`src/rtl/store_buffer.sv`:
```
`default_nettype none
// ============================================================================
//  Module      : store_buffer
//  Description : Write-back store queue between the MEM stage and the data
//                memory port. Buffers up to DEPTH stores, drains one per
//                cycle when the port is not needed by a load, forwards
//                exact-match data to loads and stalls partially overlapping
//                loads.
//                Optional macro STORE_BUFFER_COALESCE_EN: a store to the
//                youngest entry's address (when that entry is not draining)
//                overwrites its data in place instead of allocating.
//  Revision    : 1.0 - initial release
// ============================================================================
module store_buffer #(
    parameter int DEPTH = 4,
    parameter int AW    = 5
) (
    input  logic        clk_i,
    input  logic        rst_i,
    input  logic        st_valid_i,
    input  logic [31:0] st_addr_i,
    input  logic [31:0] st_data_i,
    output logic        st_ready_o,
    input  logic        ld_valid_i,
    input  logic [31:0] ld_addr_i,
    output logic        ld_hit_o,
    output logic        ld_stall_o,
    output logic [31:0] ld_data_o,
    output logic [31:0] mem_addr_o,
    output logic [31:0] mem_wrdata_o,
    output logic        mem_wr_o,
    output logic        mem_rd_o,
    output logic        empty_o,
    output logic        full_o
);

    localparam int PW = $clog2(DEPTH);

    logic [AW-1:0]  r_addr [DEPTH];
    logic [31:0]    r_data [DEPTH];
    logic [PW-1:0]  r_head;
    logic [PW-1:0]  r_tail;
    logic [PW:0]    r_count;

    logic           w_empty;
    logic           w_full;
    logic [AW-1:0]  w_ld_a;
    logic [PW-1:0]  w_off   [DEPTH];
    logic [DEPTH-1:0] w_valid;
    logic [DEPTH-1:0] w_eq;
    logic [DEPTH-1:0] w_ovl;
    logic           w_exact;
    logic [PW-1:0]  w_best_off;
    logic [31:0]    w_fwd_data;
    logic           w_overlap;
    logic           w_ld_hit;
    logic           w_ld_stall;
    logic           w_ld_miss;
    logic           w_drain;
    logic           w_coal;
    logic           w_push;
    logic           w_unused;

    assign w_empty = (r_count == '0);
    assign w_full  = (r_count == (PW+1)'(DEPTH));
    assign w_ld_a  = ld_addr_i[AW-1:0];

    // Upper store-address bits are not decoded by the data memory
    assign w_unused = &{1'b0, st_addr_i[31:AW]};

    // Per-slot validity (age relative to head) and address comparisons
    for (genvar i = 0; i < DEPTH; i++) begin : g_slot
        logic [AW-1:0] w_dlo;
        logic [AW-1:0] w_dhi;
        assign w_off[i]   = PW'(i) - r_head;
        assign w_valid[i] = ({1'b0, w_off[i]} < r_count);
        assign w_dlo      = w_ld_a - r_addr[i];
        assign w_dhi      = r_addr[i] - w_ld_a;
        assign w_eq[i]    = w_valid[i] && (r_addr[i] == w_ld_a);
        assign w_ovl[i]   = w_valid[i] &&
                            (((w_dlo >= AW'(1)) && (w_dlo <= AW'(3))) ||
                             ((w_dhi >= AW'(1)) && (w_dhi <= AW'(3))));
    end

    // Pick the youngest exact match (largest age offset from head)
    always_comb begin
        w_exact    = 1'b0;
        w_best_off = '0;
        w_fwd_data = '0;
        for (int i = 0; i < DEPTH; i++) begin
            if (w_eq[i] && (!w_exact || (w_off[i] > w_best_off))) begin
                w_exact    = 1'b1;
                w_best_off = w_off[i];
                w_fwd_data = r_data[i];
            end
        end
    end

    assign w_overlap  = |w_ovl;
    assign w_ld_stall = ld_valid_i && w_overlap;
    assign w_ld_hit   = ld_valid_i && w_exact && !w_overlap;
    assign w_ld_miss  = ld_valid_i && !w_exact && !w_overlap;

    // Drain whenever the port is not claimed by a missing load
    assign w_drain = !w_empty && !w_ld_miss;

`ifdef STORE_BUFFER_COALESCE_EN
    logic [PW-1:0] w_tail_m1;
    assign w_tail_m1 = r_tail - PW'(1);
    // The youngest entry may only be merged into if it is not leaving now
    assign w_coal = !w_empty &&
                    (st_addr_i[AW-1:0] == r_addr[w_tail_m1]) &&
                    !(w_drain && (r_count == (PW+1)'(1)));
`else
    assign w_coal = 1'b0;
`endif

    assign st_ready_o = !w_full || w_coal;
    assign w_push     = st_valid_i && !w_full && !w_coal;

    assign ld_hit_o     = w_ld_hit;
    assign ld_stall_o   = w_ld_stall;
    assign ld_data_o    = w_ld_hit ? w_fwd_data : '0;
    assign mem_wr_o     = w_drain;
    assign mem_rd_o     = w_ld_miss;
    assign mem_addr_o   = w_drain   ? {{(32-AW){1'b0}}, r_addr[r_head]} :
                          w_ld_miss ? ld_addr_i : '0;
    assign mem_wrdata_o = w_drain ? r_data[r_head] : '0;
    assign empty_o      = w_empty;
    assign full_o       = w_full;

    // Entry storage: allocate at tail, or merge into the youngest entry
    always_ff @(posedge clk_i) begin
        if (w_push) begin
            r_addr[r_tail] <= st_addr_i[AW-1:0];
            r_data[r_tail] <= st_data_i;
        end
`ifdef STORE_BUFFER_COALESCE_EN
        else if (st_valid_i && w_coal) begin
            r_data[w_tail_m1] <= st_data_i;
        end
`endif
    end

    // Pointer and occupancy bookkeeping
    always_ff @(posedge clk_i) begin
        if (rst_i) begin
            r_head  <= '0;
            r_tail  <= '0;
            r_count <= '0;
        end else begin
            if (w_push)  r_tail <= r_tail + PW'(1);
            if (w_drain) r_head <= r_head + PW'(1);
            case ({w_push, w_drain})
                2'b10:   r_count <= r_count + (PW+1)'(1);
                2'b01:   r_count <= r_count - (PW+1)'(1);
                default: r_count <= r_count;
            endcase
        end
    end

endmodule
`default_nettype wire

```
`config.mk`:
```
export PLATFORM = ihp-sg13g2
export DESIGN_NAME = store_buffer
export DESIGN_NICKNAME = d
export VERILOG_FILES = /design/src/rtl/store_buffer.sv
export SDC_FILE = /design/constraint.sdc
export NUM_CORES = 1
export LEC_CHECK = 0
export BUFFER_PORTS_ARGS = -buffer_cell sg13g2_buf_1
export CAP_MARGIN = 20
export CORE_UTILIZATION = 58
export CTS_CLUSTER_SIZE = 7
export DETAILED_ROUTE_END_ITERATION = 8
export HOLD_SLACK_MARGIN = 0.03
export PLACE_DENSITY = 0.87
export SYNTH_ARGS = -nofsm -noshare
export SYNTH_HDL_FRONTEND = slang
export SYNTH_SLANG_ARGS = --single-unit
```
`constraint.sdc`:
```
create_clock -name clk_i -period 4.6 [get_ports clk_i]
set_input_delay 1.38 -clock clk_i [delete_from_list [all_inputs] [get_ports clk_i]]
set_output_delay 1.38 -clock clk_i [all_outputs]
set_load 0.01 [all_outputs]
```
`ihp-sg13g2_excerpts/config.mk`:
```
# Some lines of ihp-sg13g2/config.mk
# A value set with ?= is a default, which the design's own settings replace.
export DONT_USE_CELLS += \
sg13g2_lgcp_1 \
sg13g2_sighold \
sg13g2_slgcp_1 \
sg13g2_dfrbp_2
export IO_PLACER_V ?= Metal2
export IO_PLACER_H ?= Metal3
export CORE_MARGIN ?= 17.5
export PLACE_DENSITY ?= 0.65
export MIN_ROUTING_LAYER    ?= Metal2
export MAX_ROUTING_LAYER    ?= Metal5
```
`ihp-sg13g2_excerpts/tech.lef`:
```
# Some lines of ihp-sg13g2/lef/sg13g2_tech.lef
LAYER Metal2
  TYPE ROUTING ;
  DIRECTION VERTICAL ;
  PITCH 0.48 ;
  WIDTH 0.20 ;
END Metal2
LAYER Metal3
  TYPE ROUTING ;
  DIRECTION HORIZONTAL ;
  PITCH 0.42 ;
  WIDTH 0.20 ;
END Metal3
LAYER Metal4
  TYPE ROUTING ;
  DIRECTION VERTICAL ;
  PITCH 0.48 ;
  WIDTH 0.20 ;
END Metal4
LAYER Metal5
  TYPE ROUTING ;
  DIRECTION HORIZONTAL ;
  PITCH 0.42 ;
  WIDTH 0.20 ;
END Metal5
# Some lines of ihp-sg13g2/lef/sg13g2_stdcell.lef
SITE CoreSite
  CLASS CORE ;
  SIZE 0.48 BY 3.78 ;
END CoreSite
```
`ihp-sg13g2_excerpts/setRC.tcl`:
```
# Some lines of ihp-sg13g2/setRC.tcl
# kohm/um and pF/um, for estimates until the routed wires are extracted.
set_layer_rc -layer Metal2 -resistance 2.53519E-03 -capacitance 1.69121E-04
set_layer_rc -layer Metal3 -resistance 1.54329E-03 -capacitance 1.82832E-04
set_layer_rc -layer Metal4 -resistance 6.31424E-04 -capacitance 1.66454E-04
set_layer_rc -layer Metal5 -resistance 6.84051E-04 -capacitance 8.57431E-05
set_wire_rc -signal -resistance 2.07259E-03 -capacitance 1.73072E-04
set_wire_rc -clock -resistance 2.48603E-03 -capacitance 1.44812E-04
```
`ihp-sg13g2_excerpts/cells.lib`:
```
/* An excerpt, not the whole library; the values are those that the flow read. It holds, for a
   selection of cell families, the type with the most instances after synthesis of the first run.
   Some cells of the worst setup path after synthesis of the first run are included. Some of that
   path's arcs have their delay table, with only the index points near the path's slews and loads.
   Where several tables fit an arc's edges, the slowest sets its delay; tables that set no delay on
   this path are left out. Everything else is left out. */
/* ihp-sg13g2/lib/sg13g2_stdcell_typ_1p20V_25C.lib */
library (sg13g2_stdcell_typ_1p20V_25C) {
  delay_model : table_lookup;
  capacitive_load_unit (1,pf);
  leakage_power_unit : "1pW";
  time_unit : "1ns";
  voltage_unit : "1V";
  input_threshold_pct_fall : 50;
  input_threshold_pct_rise : 50;
  nom_temperature : 25;
  nom_voltage : 1.2;
  output_threshold_pct_fall : 50;
  output_threshold_pct_rise : 50;
  slew_lower_threshold_pct_fall : 20;
  slew_lower_threshold_pct_rise : 20;
  slew_upper_threshold_pct_fall : 80;
  slew_upper_threshold_pct_rise : 80;
  operating_conditions (sg13g2_stdcell_typ_1p20V_25C) {
    process : 1;
    temperature : 25;
    voltage : 1.2;
  }
  lu_table_template (TIMING_DELAY_7x7ds1) {
    variable_1 : input_net_transition;
    variable_2 : total_output_net_capacitance;
  }
  cell (sg13g2_a21o_1) {
    area : 12.7008;
    pin (X) {
      direction : "output";
      function : "((A1*A2)+B1)";
      timing () {
        related_pin : "A2";
        timing_sense : positive_unate;
        timing_type : combinational;
        when : "!B1";
        cell_rise (TIMING_DELAY_7x7ds1) {
          index_1 ("0.0186, 0.0966, 0.174");
          index_2 ("0.001, 0.0234");
          values ( \
            "0.0846909, 0.155278", \
            "0.117911, 0.188922", \
            "0.142171, 0.214277" \
          );
        }
      }
    }
    pin (A1) {
      direction : "input";
      capacitance : 0.00271758;
      rise_capacitance : 0.00270998;
      fall_capacitance : 0.00272519;
    }
    pin (A2) {
      direction : "input";
      capacitance : 0.00280734;
      rise_capacitance : 0.00285139;
      fall_capacitance : 0.00276328;
    }
    pin (B1) {
      direction : "input";
      capacitance : 0.00263163;
      rise_capacitance : 0.00269596;
      fall_capacitance : 0.00256731;
    }
  }
  cell (sg13g2_a22oi_1) {
    area : 10.8486;
    cell_leakage_power : 138.865;
    pin (Y) {
      direction : "output";
      function : "!((A1*A2)+(B1*B2))";
    }
    pin (A1) {
      direction : "input";
      capacitance : 0.00310361;
      rise_capacitance : 0.00308057;
      fall_capacitance : 0.00312665;
    }
    pin (A2) {
      direction : "input";
      capacitance : 0.00309569;
      rise_capacitance : 0.00314706;
      fall_capacitance : 0.00304433;
    }
    pin (B1) {
      direction : "input";
      capacitance : 0.00303787;
      rise_capacitance : 0.00317505;
      fall_capacitance : 0.0029007;
    }
    pin (B2) {
      direction : "input";
      capacitance : 0.00301539;
      rise_capacitance : 0.00307879;
      fall_capacitance : 0.002952;
    }
  }
  cell (sg13g2_buf_8) {
    area : 23.5872;
    pin (X) {
      direction : "output";
      function : "A";
      timing () {
        related_pin : "A";
        timing_sense : positive_unate;
        timing_type : combinational;
        cell_rise (TIMING_DELAY_7x7ds1) {
          index_1 ("0.0186, 0.0966");
          index_2 ("0.001, 0.1872, 0.312");
          values ( \
            "0.0558704, 0.128711, 0.172578", \
            "0.0936785, 0.167695, 0.211413" \
          );
        }
        cell_fall (TIMING_DELAY_7x7ds1) {
          index_1 ("0.0186, 0.0966, 0.174");
          index_2 ("0.001, 0.1872, 0.312");
          values ( \
            "0.0630408, 0.128584, 0.164302", \
            "0.100198, 0.166951, 0.202729", \
            "0.124937, 0.193854, 0.229647" \
          );
        }
      }
    }
    pin (A) {
      direction : "input";
      capacitance : 0.00856578;
      rise_capacitance : 0.00870885;
      fall_capacitance : 0.00842272;
    }
  }
  cell (sg13g2_dfrbpq_1) {
    area : 48.9888;
    cell_leakage_power : 510.516;
    pin (Q) {
      direction : "output";
      function : "IQ";
    }
    pin (CLK) {
      direction : "input";
      capacitance : 0.00276968;
      rise_capacitance : 0.00296935;
      fall_capacitance : 0.00253673;
    }
    pin (D) {
      direction : "input";
      capacitance : 0.00141962;
      rise_capacitance : 0.00140953;
      fall_capacitance : 0.00142972;
    }
    pin (RESET_B) {
      direction : "input";
      capacitance : 0.00508666;
      rise_capacitance : 0.00509659;
      fall_capacitance : 0.00507838;
    }
    ff (IQ,IQN) {
      clear : "RESET_B'";
      clocked_on : "CLK";
      next_state : "D";
    }
  }
  cell (sg13g2_inv_1) {
    area : 5.4432;
    cell_leakage_power : 63.0032;
    pin (Y) {
      direction : "output";
      function : "!(A)";
    }
    pin (A) {
      direction : "input";
      capacitance : 0.00286745;
      rise_capacitance : 0.0029192;
      fall_capacitance : 0.00281571;
    }
  }
  cell (sg13g2_mux2_1) {
    area : 18.144;
    cell_leakage_power : 246.339;
    pin (X) {
      direction : "output";
      function : "(!S*A0)+(S*A1)";
      timing () {
        related_pin : "S";
        timing_sense : negative_unate;
        timing_type : combinational;
        when : "(A0 * !A1)";
        cell_fall (TIMING_DELAY_7x7ds1) {
          index_1 ("0.0186, 0.0966");
          index_2 ("0.001, 0.0234");
          values ( \
            "0.138607, 0.204684", \
            "0.171992, 0.237997" \
          );
        }
      }
    }
    pin (A0) {
      direction : "input";
      capacitance : 0.00278055;
      rise_capacitance : 0.00282301;
      fall_capacitance : 0.00273808;
    }
    pin (A1) {
      direction : "input";
      capacitance : 0.00288461;
      rise_capacitance : 0.0029269;
      fall_capacitance : 0.00284232;
    }
    pin (S) {
      direction : "input";
      capacitance : 0.00505031;
      rise_capacitance : 0.00509659;
      fall_capacitance : 0.00500403;
    }
  }
  cell (sg13g2_nand4_1) {
    area : 10.8864;
    pin (Y) {
      direction : "output";
      function : "!(A*B*C*D)";
      timing () {
        related_pin : "B";
        timing_sense : negative_unate;
        timing_type : combinational;
        cell_fall (TIMING_DELAY_7x7ds1) {
          index_1 ("0.0966, 0.174");
          index_2 ("0.001, 0.0234");
          values ( \
            "0.0971045, 0.281225", \
            "0.115536, 0.311595" \
          );
        }
      }
    }
    pin (A) {
      direction : "input";
      capacitance : 0.00287103;
      rise_capacitance : 0.00290247;
      fall_capacitance : 0.00283958;
    }
    pin (B) {
      direction : "input";
      capacitance : 0.00301034;
      rise_capacitance : 0.00310698;
      fall_capacitance : 0.00291369;
    }
    pin (C) {
      direction : "input";
      capacitance : 0.00302907;
      rise_capacitance : 0.00313842;
      fall_capacitance : 0.00291972;
    }
    pin (D) {
      direction : "input";
      capacitance : 0.00299934;
      rise_capacitance : 0.00312127;
      fall_capacitance : 0.00287742;
    }
  }
  cell (sg13g2_nor2_1) {
    area : 7.2576;
    cell_leakage_power : 82.9235;
    pin (Y) {
      direction : "output";
      function : "!(A+B)";
      timing () {
        related_pin : "B";
        timing_sense : negative_unate;
        timing_type : combinational;
        cell_rise (TIMING_DELAY_7x7ds1) {
          index_1 ("0.0186, 0.0966, 0.174");
          index_2 ("0.001, 0.0234");
          values ( \
            "0.0354437, 0.167884", \
            "0.0583183, 0.203188", \
            "0.0706742, 0.236449" \
          );
        }
      }
    }
    pin (A) {
      direction : "input";
      capacitance : 0.00304068;
      rise_capacitance : 0.00301218;
      fall_capacitance : 0.00306918;
    }
    pin (B) {
      direction : "input";
      capacitance : 0.00291906;
      rise_capacitance : 0.00299277;
      fall_capacitance : 0.00284534;
    }
  }
}
```
After elaboration in Yosys (flattened, before gate mapping)
Memories as Yosys holds them, arrays and structs flattened. A register that Yosys moved wholly into a read port is not among the register bits. Cells that the tools add are included.

Add/sub/neg operators: 16. Multiplexer cells: 22. $lt $le $gt $ge: 23. Reduce and logical (&&, ||, !) cells: 44. Eq/ne operators: 7.

Operators by type and width (count): $mux 32 (8); $ge 5x1->1 const B (8); $le 5x2->1 const B (8); $sub 5x5->5 (8); $logic_and 1x1->1 (26); $eq 5x5->1 (4); $mux 2 (7); $lt 2x3->1 (4); $logic_not 1->1 (8); $logic_or 1x1->1 (7); $gt 2x2->1 (3); $mux 1 (6); $pmux 3 s2 (1); $add 2x1->2 const B (2); $reduce_or 4->1 (1); $sub 1x2->2 const A (2); $sub 2x2->2 const A (2); $add 3x1->3 const B (1); $eq 3x3->1 const B (1); $logic_not 3->1 (1); $sub 3x1->3 const B (1); $eq 2x1->1 const B (1); $eq 2x2->1 const B (1); $reduce_bool 2->1 (1).

Input bits: 100. Flip-flop bits (word level): 7. Memory bits (writable): 148. Memories kept: 2. Output and inout bits: 103.

Memory list: r_data (words 4, width 32, rd ports 5, clocked after Yosys merged registers in 1, write ports 1, line 40) `logic [31:0] r_data [DEPTH];`; r_addr (words 4, width 5, rd ports 5, clocked after Yosys merged registers in 1, write ports 1, line 39) `logic [AW-1:0] r_addr [DEPTH];`.

Depth between registers and ports, before layout
Gate-level depths: netlist of the first run.

Depth in word-level cells: 23. Mapped depth: 13. Gate-level depth less buffers: 10.

Worst setup path before layout of the first run
No wires, ideal clock.

Path type: input port to output port. From: input port ld_addr_i[0]. To: output port ld_data_o[10]. Stages: 13. Path slack: 404 ps. Required time: 3220 ps. Data arrival time: 2816 ps. Path through: buf_8 buf_8 nor2b_1 nor4_1 nand4_1 nor2_1 nand2b_1 a21o_1 buf_2 buf_8 mux2_1 mux2_1 nor2_1.

Word-level cells in the longest chain between the ends: 18.

RTL lines: start, declared (line 25) `input logic [31:0] ld_addr_i,`; $eq 5x5->1 (line 79) `assign w_eq[i] = w_valid[i] && (r_addr[i] == w_ld_a);`; $logic_and 1x1->1 (line 79); $mux 2 or $mux 1 (tied branches) (line 91) `if (w_eq[i] && (!w_exact || (w_off[i] > w_best_off))) begin`; $gt 2x2->1 or $logic_not 1->1 (tied branches) (line 91); $logic_or 1x1->1 (line 91); $logic_and 1x1->1 (line 91); $mux 2 or $mux 1 (tied branches) (line 91); $gt 2x2->1 or $logic_not 1->1 (tied branches) (line 91); $logic_or 1x1->1 (line 91); $logic_and 1x1->1 (line 91); $mux 2 or $mux 1 (tied branches) (line 91); $gt 2x2->1 or $logic_not 1->1 (tied branches) (line 91); $logic_or 1x1->1 (line 91); $logic_and 1x1->1 (line 91); $mux 1 (line 91); $logic_and 1x1->1 (2 in a row) (line 101) `assign w_ld_hit = ld_valid_i && w_exact && !w_overlap;`; $mux 32 * (line 123) `assign ld_data_o = w_ld_hit ? w_fwd_data : '0;`; end, declared (line 28) `output logic [31:0] ld_data_o,`.

Mark *: on every way between the ends. The rest lies on a longest branch, timed or not.

Worst setup path after layout of the first run
From: input port ld_addr_i[3]. To: output port mem_wrdata_o[27].

Word-level cells in the longest chain between the ends: 21.

RTL lines: $eq 5x5->1 (line 79); $logic_and 1x1->1 (line 79); $mux 2 or $mux 1 (tied branches) (line 91); $gt 2x2->1 or $logic_not 1->1 (tied branches) (line 91); $logic_or 1x1->1 (line 91); $logic_and 1x1->1 (line 91); $mux 2 or $mux 1 (tied branches) (line 91); $gt 2x2->1 or $logic_not 1->1 (tied branches) (line 91); (+5 left out); $logic_and 1x1->1 (line 91); $mux 1 (line 91); $logic_not 1->1 (line 102) `assign w_ld_miss = ld_valid_i && !w_exact && !w_overlap;`; $logic_and 1x1->1 (line 102); $logic_and 1x1->1 * (line 102); $logic_not 1->1 * (line 105) `assign w_drain = !w_empty && !w_ld_miss;`; $logic_and 1x1->1 * (line 105); $mux 32 * (line 128) `assign mem_wrdata_o = w_drain ? r_data[r_head] : '0;`; end, declared (line 30) `output logic [31:0] mem_wrdata_o,`.

Marks and branches as above.

Cells and area after synthesis of the first run, for the excerpt's cell types
Instances and area: mux2_1 (count 215, area 3901.0 um^2); dfrbpq_1 (count 157, area 7691.2 um^2); inv_1 (count 82, area 446.3 um^2); nor2_1 (count 51, area 370.1 um^2); a22oi_1 (count 43, area 466.5 um^2); nand4_1 (count 18, area 196.0 um^2); buf_8 (count 10, area 235.9 um^2); a21o_1 (count 10, area 127.0 um^2); other types (28) (count 423, area 5165.6 um^2); total (count 1009, area 18599.6 um^2).

Worst setup path after synthesis of the first run, arc by arc
No wires, ideal clock.

Path type: input port to output port. Arrival at the input port: 1.3800 ns.

Arc by arc: buf_8 (arc A -> X, transitions fall -> fall, input transition 0.0000 ns, fanout 6, load 0.0242 pF, arc delay 0.0623 ns); buf_8 (arc A -> X, transitions fall -> fall, input transition 0.0240 ns, fanout 10, load 0.0316 pF, arc delay 0.0764 ns); nor2b_1 (arc B_N -> Y, transitions fall -> fall, input transition 0.0275 ns, fanout 3, load 0.0090 pF, arc delay 0.0821 ns); nor4_1 (arc B -> Y, transitions fall -> rise, input transition 0.0455 ns, fanout 1, load 0.0031 pF, arc delay 0.1447 ns); nand4_1 (arc B -> Y, transitions rise -> fall, input transition 0.1177 ns, fanout 2, load 0.0058 pF, arc delay 0.1419 ns); nor2_1 (arc B -> Y, transitions fall -> rise, input transition 0.1096 ns, fanout 4, load 0.0109 pF, arc delay 0.1260 ns); nand2b_1 (arc A_N -> Y, transitions rise -> rise, input transition 0.1192 ns, fanout 3, load 0.0090 pF, arc delay 0.1151 ns); a21o_1 (arc A2 -> X, transitions rise -> rise, input transition 0.0581 ns, fanout 1, load 0.0027 pF, arc delay 0.1068 ns); buf_2 (arc A -> X, transitions rise -> rise, input transition 0.0279 ns, fanout 5, load 0.0363 pF, arc delay 0.1147 ns); buf_8 (arc A -> X, transitions rise -> rise, input transition 0.0838 ns, fanout 10, load 0.0510 pF, arc delay 0.1073 ns); mux2_1 (arc S -> X, transitions rise -> fall, input transition 0.0410 ns, fanout 1, load 0.0028 pF, arc delay 0.1536 ns); mux2_1 (arc A1 -> X, transitions fall -> fall, input transition 0.0354 ns, fanout 1, load 0.0028 pF, arc delay 0.1100 ns); nor2_1 (arc B -> Y, transitions fall -> rise, input transition 0.0351 ns, fanout 1, load 0.0100 pF, arc delay 0.0946 ns).

Data arrival time: 2.8156 ns. Required time: 3.2200 ns. Path slack: 0.4044 ns.

==> results of run 1 <==
-- how the worst max path moves through the flow --
stage	startpoint	cells past startpoint	endpoint
global placement	ld_addr_i[0]	15	ld_data_o[8]
floorplan	ld_addr_i[0]	13	ld_data_o[10]
global route	ld_addr_i[3]	17	mem_wrdata_o[27]
finish	ld_addr_i[3]	17	mem_wrdata_o[27]
detailed placement	ld_addr_i[0]	15	ld_data_o[8]
CTS	ld_addr_i[0]	14	ld_data_o[29]
-- cell usage in the layout (no fill, tap or decap), types with 26 or more instances in the layout --
cell      instances
buf_1           208
dfrbpq_1        157
a22oi_1          43
and2_1           35
buf_2           113
inv_1            84
tiehi           157
nand2_1          33
buf_8            60
mux2_1          215
o21ai_1          35
nor2_1           28
mux4_1           37
buf_16           26
-- final cells by class --
cell class              instances  area, um^2  share of cell area
multi-input cells             680        9710               0.401
flip-flops and latches        157        7690               0.317
repair buffers                363        3700               0.152
clock buffers                  49        1500              0.0620
tie cells                     157        1140              0.0470
inverters                      84         484              0.0200
clock inverters                 3        16.3            0.000673
-- cells in the mapped netlist (all sizes together) --
master / count
or2: 14
nor2: 51
nor3: 10
xor2: 9
nand2b: 23
and3: 4
nand3: 22
xnor2: 11
tiehi: 1
nand2: 36
buf: 87
o21ai: 35
or3: 4
and2: 36
nor2b: 45
mux2: 215
nand3b: 3
nor4: 15
and4: 3
a22oi: 43
nand4: 18
inv: 84
dfrbpq: 157
a21oi: 23
a21o: 10
a221oi: 8
or4: 5
mux4: 37
-- worst max-delay path: cells and delay by family --
family	cells	cell delay [ns]
AOI/OAI and AO/OA	2	0.35
and+or+nand+nor	6	0.61
xor gates and xnor gates	1	0.11
buffers and inverters	8	0.85
-- routing by layer --
metal	wire [um]	vias up	share of wire	GRT usage
Metal3	18500	677	0.39	0.174
Metal1	-	4525	-	-
Metal5	89	-	0.0019	0
Metal4	5440	11	0.11	0.00792
Metal2	23800	4496	0.50	0.333
-- power by group --
| part | total (mW) | internal (mW) | switching (mW) |
|---|---|---|---|
| combinational | 1.25 | 0.699 | 0.554 |
| sequential | 2.62 | 2.37 | 0.250 |
| clock | 1.51 | 1.03 | 0.480 |
| total | 5.38 | 4.10 | 1.28 |
-- flip-flops by register name, indices dropped and copies added (netlist names), named ones only --
register / cells
r_head: 2
r_count: 3
r_addr: 20
r_data: 128
r_tail: 2
-- metrics by stage --
step	util	total power, mW	setup TNS, ns	std cells
after floorplan	-	3.35	0	1165
after global placement	0.677	3.61	-0.775	1387
after detailed placement	0.677	3.66	-1.81	1387
after CTS	0.732	5.19	-0.0404	1461
after global routing	0.764	5.57	-10.76	1493
final	0.764	5.38	-1.71	1493
-- logic make-up after synthesis --
kind of cell / synth area share
muxes: 0.286
DFF: 0.414
other: 0.000390
xor gates and xnor gates: 0.0156
and+or+nand+nor: 0.144
AOI/OAI and AO/OA: 0.0664
buffers and inverters: 0.0749
-- what timing repair did --
item / CTS / global route
hold buffers: 0 / 0
setup endpoints to repair: 57 / 100
setup buffers: 22 / 33
pin swaps: 16 / 52
gates resized for setup: 23 / 182
==> flow_metrics.py, run 1 <==
metrics = {
    "die": {
        "io_pins": 203,
        "rows": 47,
        "dieArea_um2": 45800,
        "coreArea_um2": 31700,
        "nWellTaps": 0,
        "die_h_um": 214,
        "die_w_um": 214,
        "initial_core_util": 0.586,
    },
    "clock_network": {
        "clockRootBuffer": "buf_8",
        "clk_latency_ns": 0.37,
        "cts-htree-levels": 5,
        "tritoncts": "built",
        "cts_sinks": 157,
        "cts_buffers": 49,
        "clockBufferDepth": 3,
        "clkSlewWorstSetupHoldPaths_ns": 0.03,
    },
    "worst_hold_path": {
        "holdPathEnd": "r_data[3][3]",
        "holdPathStages": 1,
        "hold_path.class": "reg2reg",
        "min_from": "r_data[3][3]",
    },
    "synth": {
        "ys_seq_area_frac": 0.414,
        "synth.cell_area_um2": 18600,
        "synthCells": 1009,
        "synth_top_area_cell": "dfrbpq_1",
        "synth_seq_cells": 157,
        "synth_area_leaders": "dfrbpq_1 (41%), mux2_1 (21%), mux4_1 (7.6%)",
        "yosysUniqueCellTypes": 36,
        "synthDominantCellAreaShare": 0.414,
        "syn_avg_cell_area_um2": 18.4,
        "ys_warn_count": 1,
    },
    "layout": {
        "fillers": 1120,
        "antenna_cells": 0,
        "nets": 1592,
        "layout-drive-gt1-share": 0.179,
        "stdcell_area_um2": 24200,
        "area_growth_pct": 30.4,
    },
    "sta": {
        "finalSetupViolCount": 51,
        "grt_setup_unrepaired": "true",
        "finClkSkew_ns": 0.00438,
        "layout_worst_path_cycle_share": 1.02,
        "slew_headroom": 0.745,
        "tightest_slew_ns": 0.640,
        "fmax_mhz": 214,
        "fin_ws_ns": -0.0719,
        "drv_fanout": 1,
        "hold_viol_final": 0,
        "whs_ns": 0.328,
        "slew_viol_final": 0,
        "min_period_ns": 4.67,
    },
    "pwr": {
        "power_density_nw_per_um2": 222,
        "p_leak_nw": 702,
        "ir_drop_mv": 1.58,
    },
    "setup_path": {
        "worstSetupPathType": "in2out",
        "cp_common_cell": "buf_2",
        "cp_slowest_cell": "a21o_1",
        "critical_path_peak_fanout": 8,
        "r2r-start": "r_count[1]",
        "max_stage_delay_ns": 0.18,
        "cp_data_arrival_time_ns": 3.29,
        "reg2reg_to": "r_data[2][30]",
        "required_ns": 3.22,
        "r2r_cells": 9,
        "endpoint_kind": "primary output",
        "cp_cell_sequence": "buf_2 -> buf_8 -> xnor2_1 -> buf_2 -> nand3_1 -> a221oi_1 -> or2_1 -> nand3_1 -> a21o_1 -> buf_1 -> nand4_1 -> buf_4 -> nand2_2 -> buf_8 -> buf_1 -> nor2b_1 -> buf_2",
        "r2r_slack_ns": 2.26,
        "start_kind": "primary input",
    },
    "routing": {
        "drt_iter0_drc": 907,
        "vias": 9709,
        "dr.pass1.iters": 5,
        "avgViaCountPerCell": 6.50,
        "drt-total-wl_um": 47800,
        "wire_per_inst_um": 32.0,
        "drc_errors": 0,
        "ant_nets": 0,
    },
    "placed_design": {
        "dp_slack_ns": -0.108,
        "place_area_um2": 21500,
        "gp_congestion": 0.521,
        "dp.final_hpwl_um": 31300,
        "place.port_buffers": 175,
    },
    "global_route": {
        "grt_max_degree": 17,
        "grt_remaining_overflow": 0,
        "grt.total_usage": 0.124,
        "grt_pass1_wl_um": 65200,
        "grt_pass1_vias": 9081,
        "antenna_found_initial": 0,
    },
    "flow_run": {
        "max_cap_violations": 0,
    },
    "status": {
        "status": "finished with violations",
        "violations": "fanout limit, setup timing",
    },
}
(Power assumes the default switching activity.)
==> run 2, diff against run 1 <==
CORE_UTILIZATION = 50   (was 58)
PLACE_DENSITY = 0.77   (was 0.87)
SKIP_LAST_GASP = 1   (was not set)
==> flow_metrics.py, run 2 (synthesized netlist as in run 1, its figures left out) <==
metrics = {
    "sta": {
        "slew_headroom": 0.721,
        "fmax_mhz": 219,
        "whs_ns": 0.328,
        "min_period_ns": 4.57,
        "slew_viol_final": 0,
        "grt_setup_unrepaired": "true",
        "layout_worst_path_cycle_share": 0.993,
        "finClkSkew_ns": 0.00741,
        "finalSetupViolCount": 0,
        "drv_fanout": 1,
        "tightest_slew_ns": 0.700,
        "hold_viol_final": 0,
    },
    "die": {
        "dieArea_um2": 51900,
        "nWellTaps": 0,
        "io_pins": 203,
        "initial_core_util": 0.511,
        "die_h_um": 228,
        "coreArea_um2": 36400,
        "die_w_um": 228,
        "rows": 50,
    },
    "clock_network": {
        "clockRootBuffer": "buf_8",
        "cts-htree-levels": 5,
        "clockBufferDepth": 3,
        "cts_sinks": 157,
        "clkSlewWorstSetupHoldPaths_ns": 0.02,
        "hold_buffers": 0,
        "tritoncts": "built",
        "clk_latency_ns": 0.37,
        "cts_buffers": 49,
    },
    "setup_path": {
        "crit_path_start": "ld_addr_i[1]",
        "cp_cell_sequence": "buf_4 -> buf_8 -> o21ai_1 -> buf_1 -> and4_1 -> nor4_2 -> o21ai_1 -> nor4_2 -> nand3_1 -> or3_2 -> buf_8 -> buf_8 -> nor2_2 -> buf_2",
        "critical_path_peak_fanout": 5,
        "endpoint_kind": "primary output",
        "max_stage_delay_ns": 0.28,
        "crit_buf_inv": 6,
        "cp_slowest_cell": "or3_2",
        "worstSetupPathType": "in2out",
        "r2r-start": "r_addr[3][1]",
        "start_kind": "primary input",
        "path_delay_family": "simple AND/OR/NAND/NOR gates",
        "cp_data_arrival_time_ns": 3.19,
        "cp_common_cell": "buf_8",
        "r2r_slack_ns": 2.42,
        "required_ns": 3.22,
    },
    "worst_hold_path": {
        "hold_path.class": "reg2reg",
        "min_from": "r_data[2][3]",
    },
    "placed_design": {
        "dp.cells": 1400,
        "dp.final_hpwl_um": 31600,
        "place.port_buffers": 175,
        "gp_congestion": 0.508,
    },
    "global_route": {
        "metal3_usage": 0.154,
        "antenna_found_initial": 0,
        "grt_remaining_overflow": 0,
        "grt.busiest_layer": "Metal2",
        "globalRoutemetal2Util": 0.266,
        "grt_max_degree": 17,
        "grt_pass1_wl_um": 62700,
        "grt_pass1_vias": 8939,
        "grtUsagemetal4": 0.00598,
        "grt.total_usage": 0.103,
    },
    "layout": {
        "layout_common_cells": "mux2_1 (215), buf_1 (212), dfrbpq_1 (157), tiehi (157), buf_2 (86)",
        "layoutNonFillerInstCount": 1470,
        "area_growth_pct": 29.0,
        "fillers": 1672,
        "regMostFlops": "r_data",
        "ff_latch_area_um2": 7690,
        "multi_input_area_um2": 9740,
        "antenna_cells": 0,
        "top_regs": "r_data: 128 flops, r_addr: 20 flops, r_count: 3 flops",
        "final_common_cell": "mux2_1",
        "largest_reg_flops": 128,
        "nets": 1569,
        "layout-drive-gt1-share": 0.167,
    },
    "pwr": {
        "p_leak_nw": 966,
        "power_density_nw_per_um2": 219,
        "p_clk_frac": 0.285,
        "combPwrFrac": 0.220,
        "power.internal_mw": 4.06,
        "power_frac_seq": 0.495,
        "ir_drop_mv": 5.97,
        "p_sw_frac": 0.227,
        "power_switching_mw": 1.19,
    },
    "status": {
        "status": "finished with violations",
        "violations": "fanout limit",
    },
    "routing": {
        "drt_iter0_drc": 523,
        "drt-total-wl_um": 41200,
        "vias": 8812,
        "drc_errors": 0,
        "ant_nets": 0,
        "avgViaCountPerCell": 5.99,
        "wire_per_inst_um": 28.1,
        "dr.pass1.iters": 5,
    },
    "flow_run": {
        "max_cap_violations": 0,
    },
}
[run 2: final timing paths]
path / to / depth (start not counted)
max: ld_data_o[21] / 14
min: r_data[2][3] / 1
max reg2reg: r_count[1] / 14
min reg2reg: r_data[2][3] / 1
[run 2: cell type report]
cell class | instances | area share
inverter | 84 | 0.0197
clock inverter | 3 | 0.000681
timing repair buffer | 340 | 0.143
multi-input combinational | 680 | 0.406
clock buffer | 49 | 0.0627
tie | 157 | 0.0475
sequential | 157 | 0.321
[run 2: what timing repair did]
item / 4_1_cts / 5_1_grt
setup endpoints to repair: 34 / 97
gates resized for setup: 7 / 155
pin swaps: 9 / 46
hold endpoints to repair: 0 / 0
setup buffers: 8 / 11
[run 2: metrics by stage]
step / cell area (um^2) / setup TNS, ns / worst slack, ns / power [mW] / utilization
floorplan: 19700 / 0 / 0.404 / 3.35 / -
global placement: 21700 / -2.67 / -0.124 / 3.62 / 0.596
detailed placement: 21700 / -3.76 / -0.155 / 3.67 / 0.596
CTS: 23300 / 0 / 0.00405 / 5.18 / 0.641
global route: 24000 / -3.60 / -0.0846 / 5.46 / 0.660
finish: 24000 / 0 / 0.0344 / 5.25 / 0.660
[run 2: layer usage]
metal	wire length, um	share of wire
Metal5	0	0
Metal4	1670	0.041
Metal3	17000	0.41
Metal2	22600	0.55
[run 2: power groups by stage]
stage                     Combinational [mW]  Clock (mW)  Sequential (mW)
after global placement                  1.04           0             2.59
after CTS                               1.08        1.51             2.60
after detailed placement                1.06           0             2.61
after global routing                    1.25        1.57             2.63
final                                   1.16        1.50             2.60
after floorplan                        0.850           0             2.50
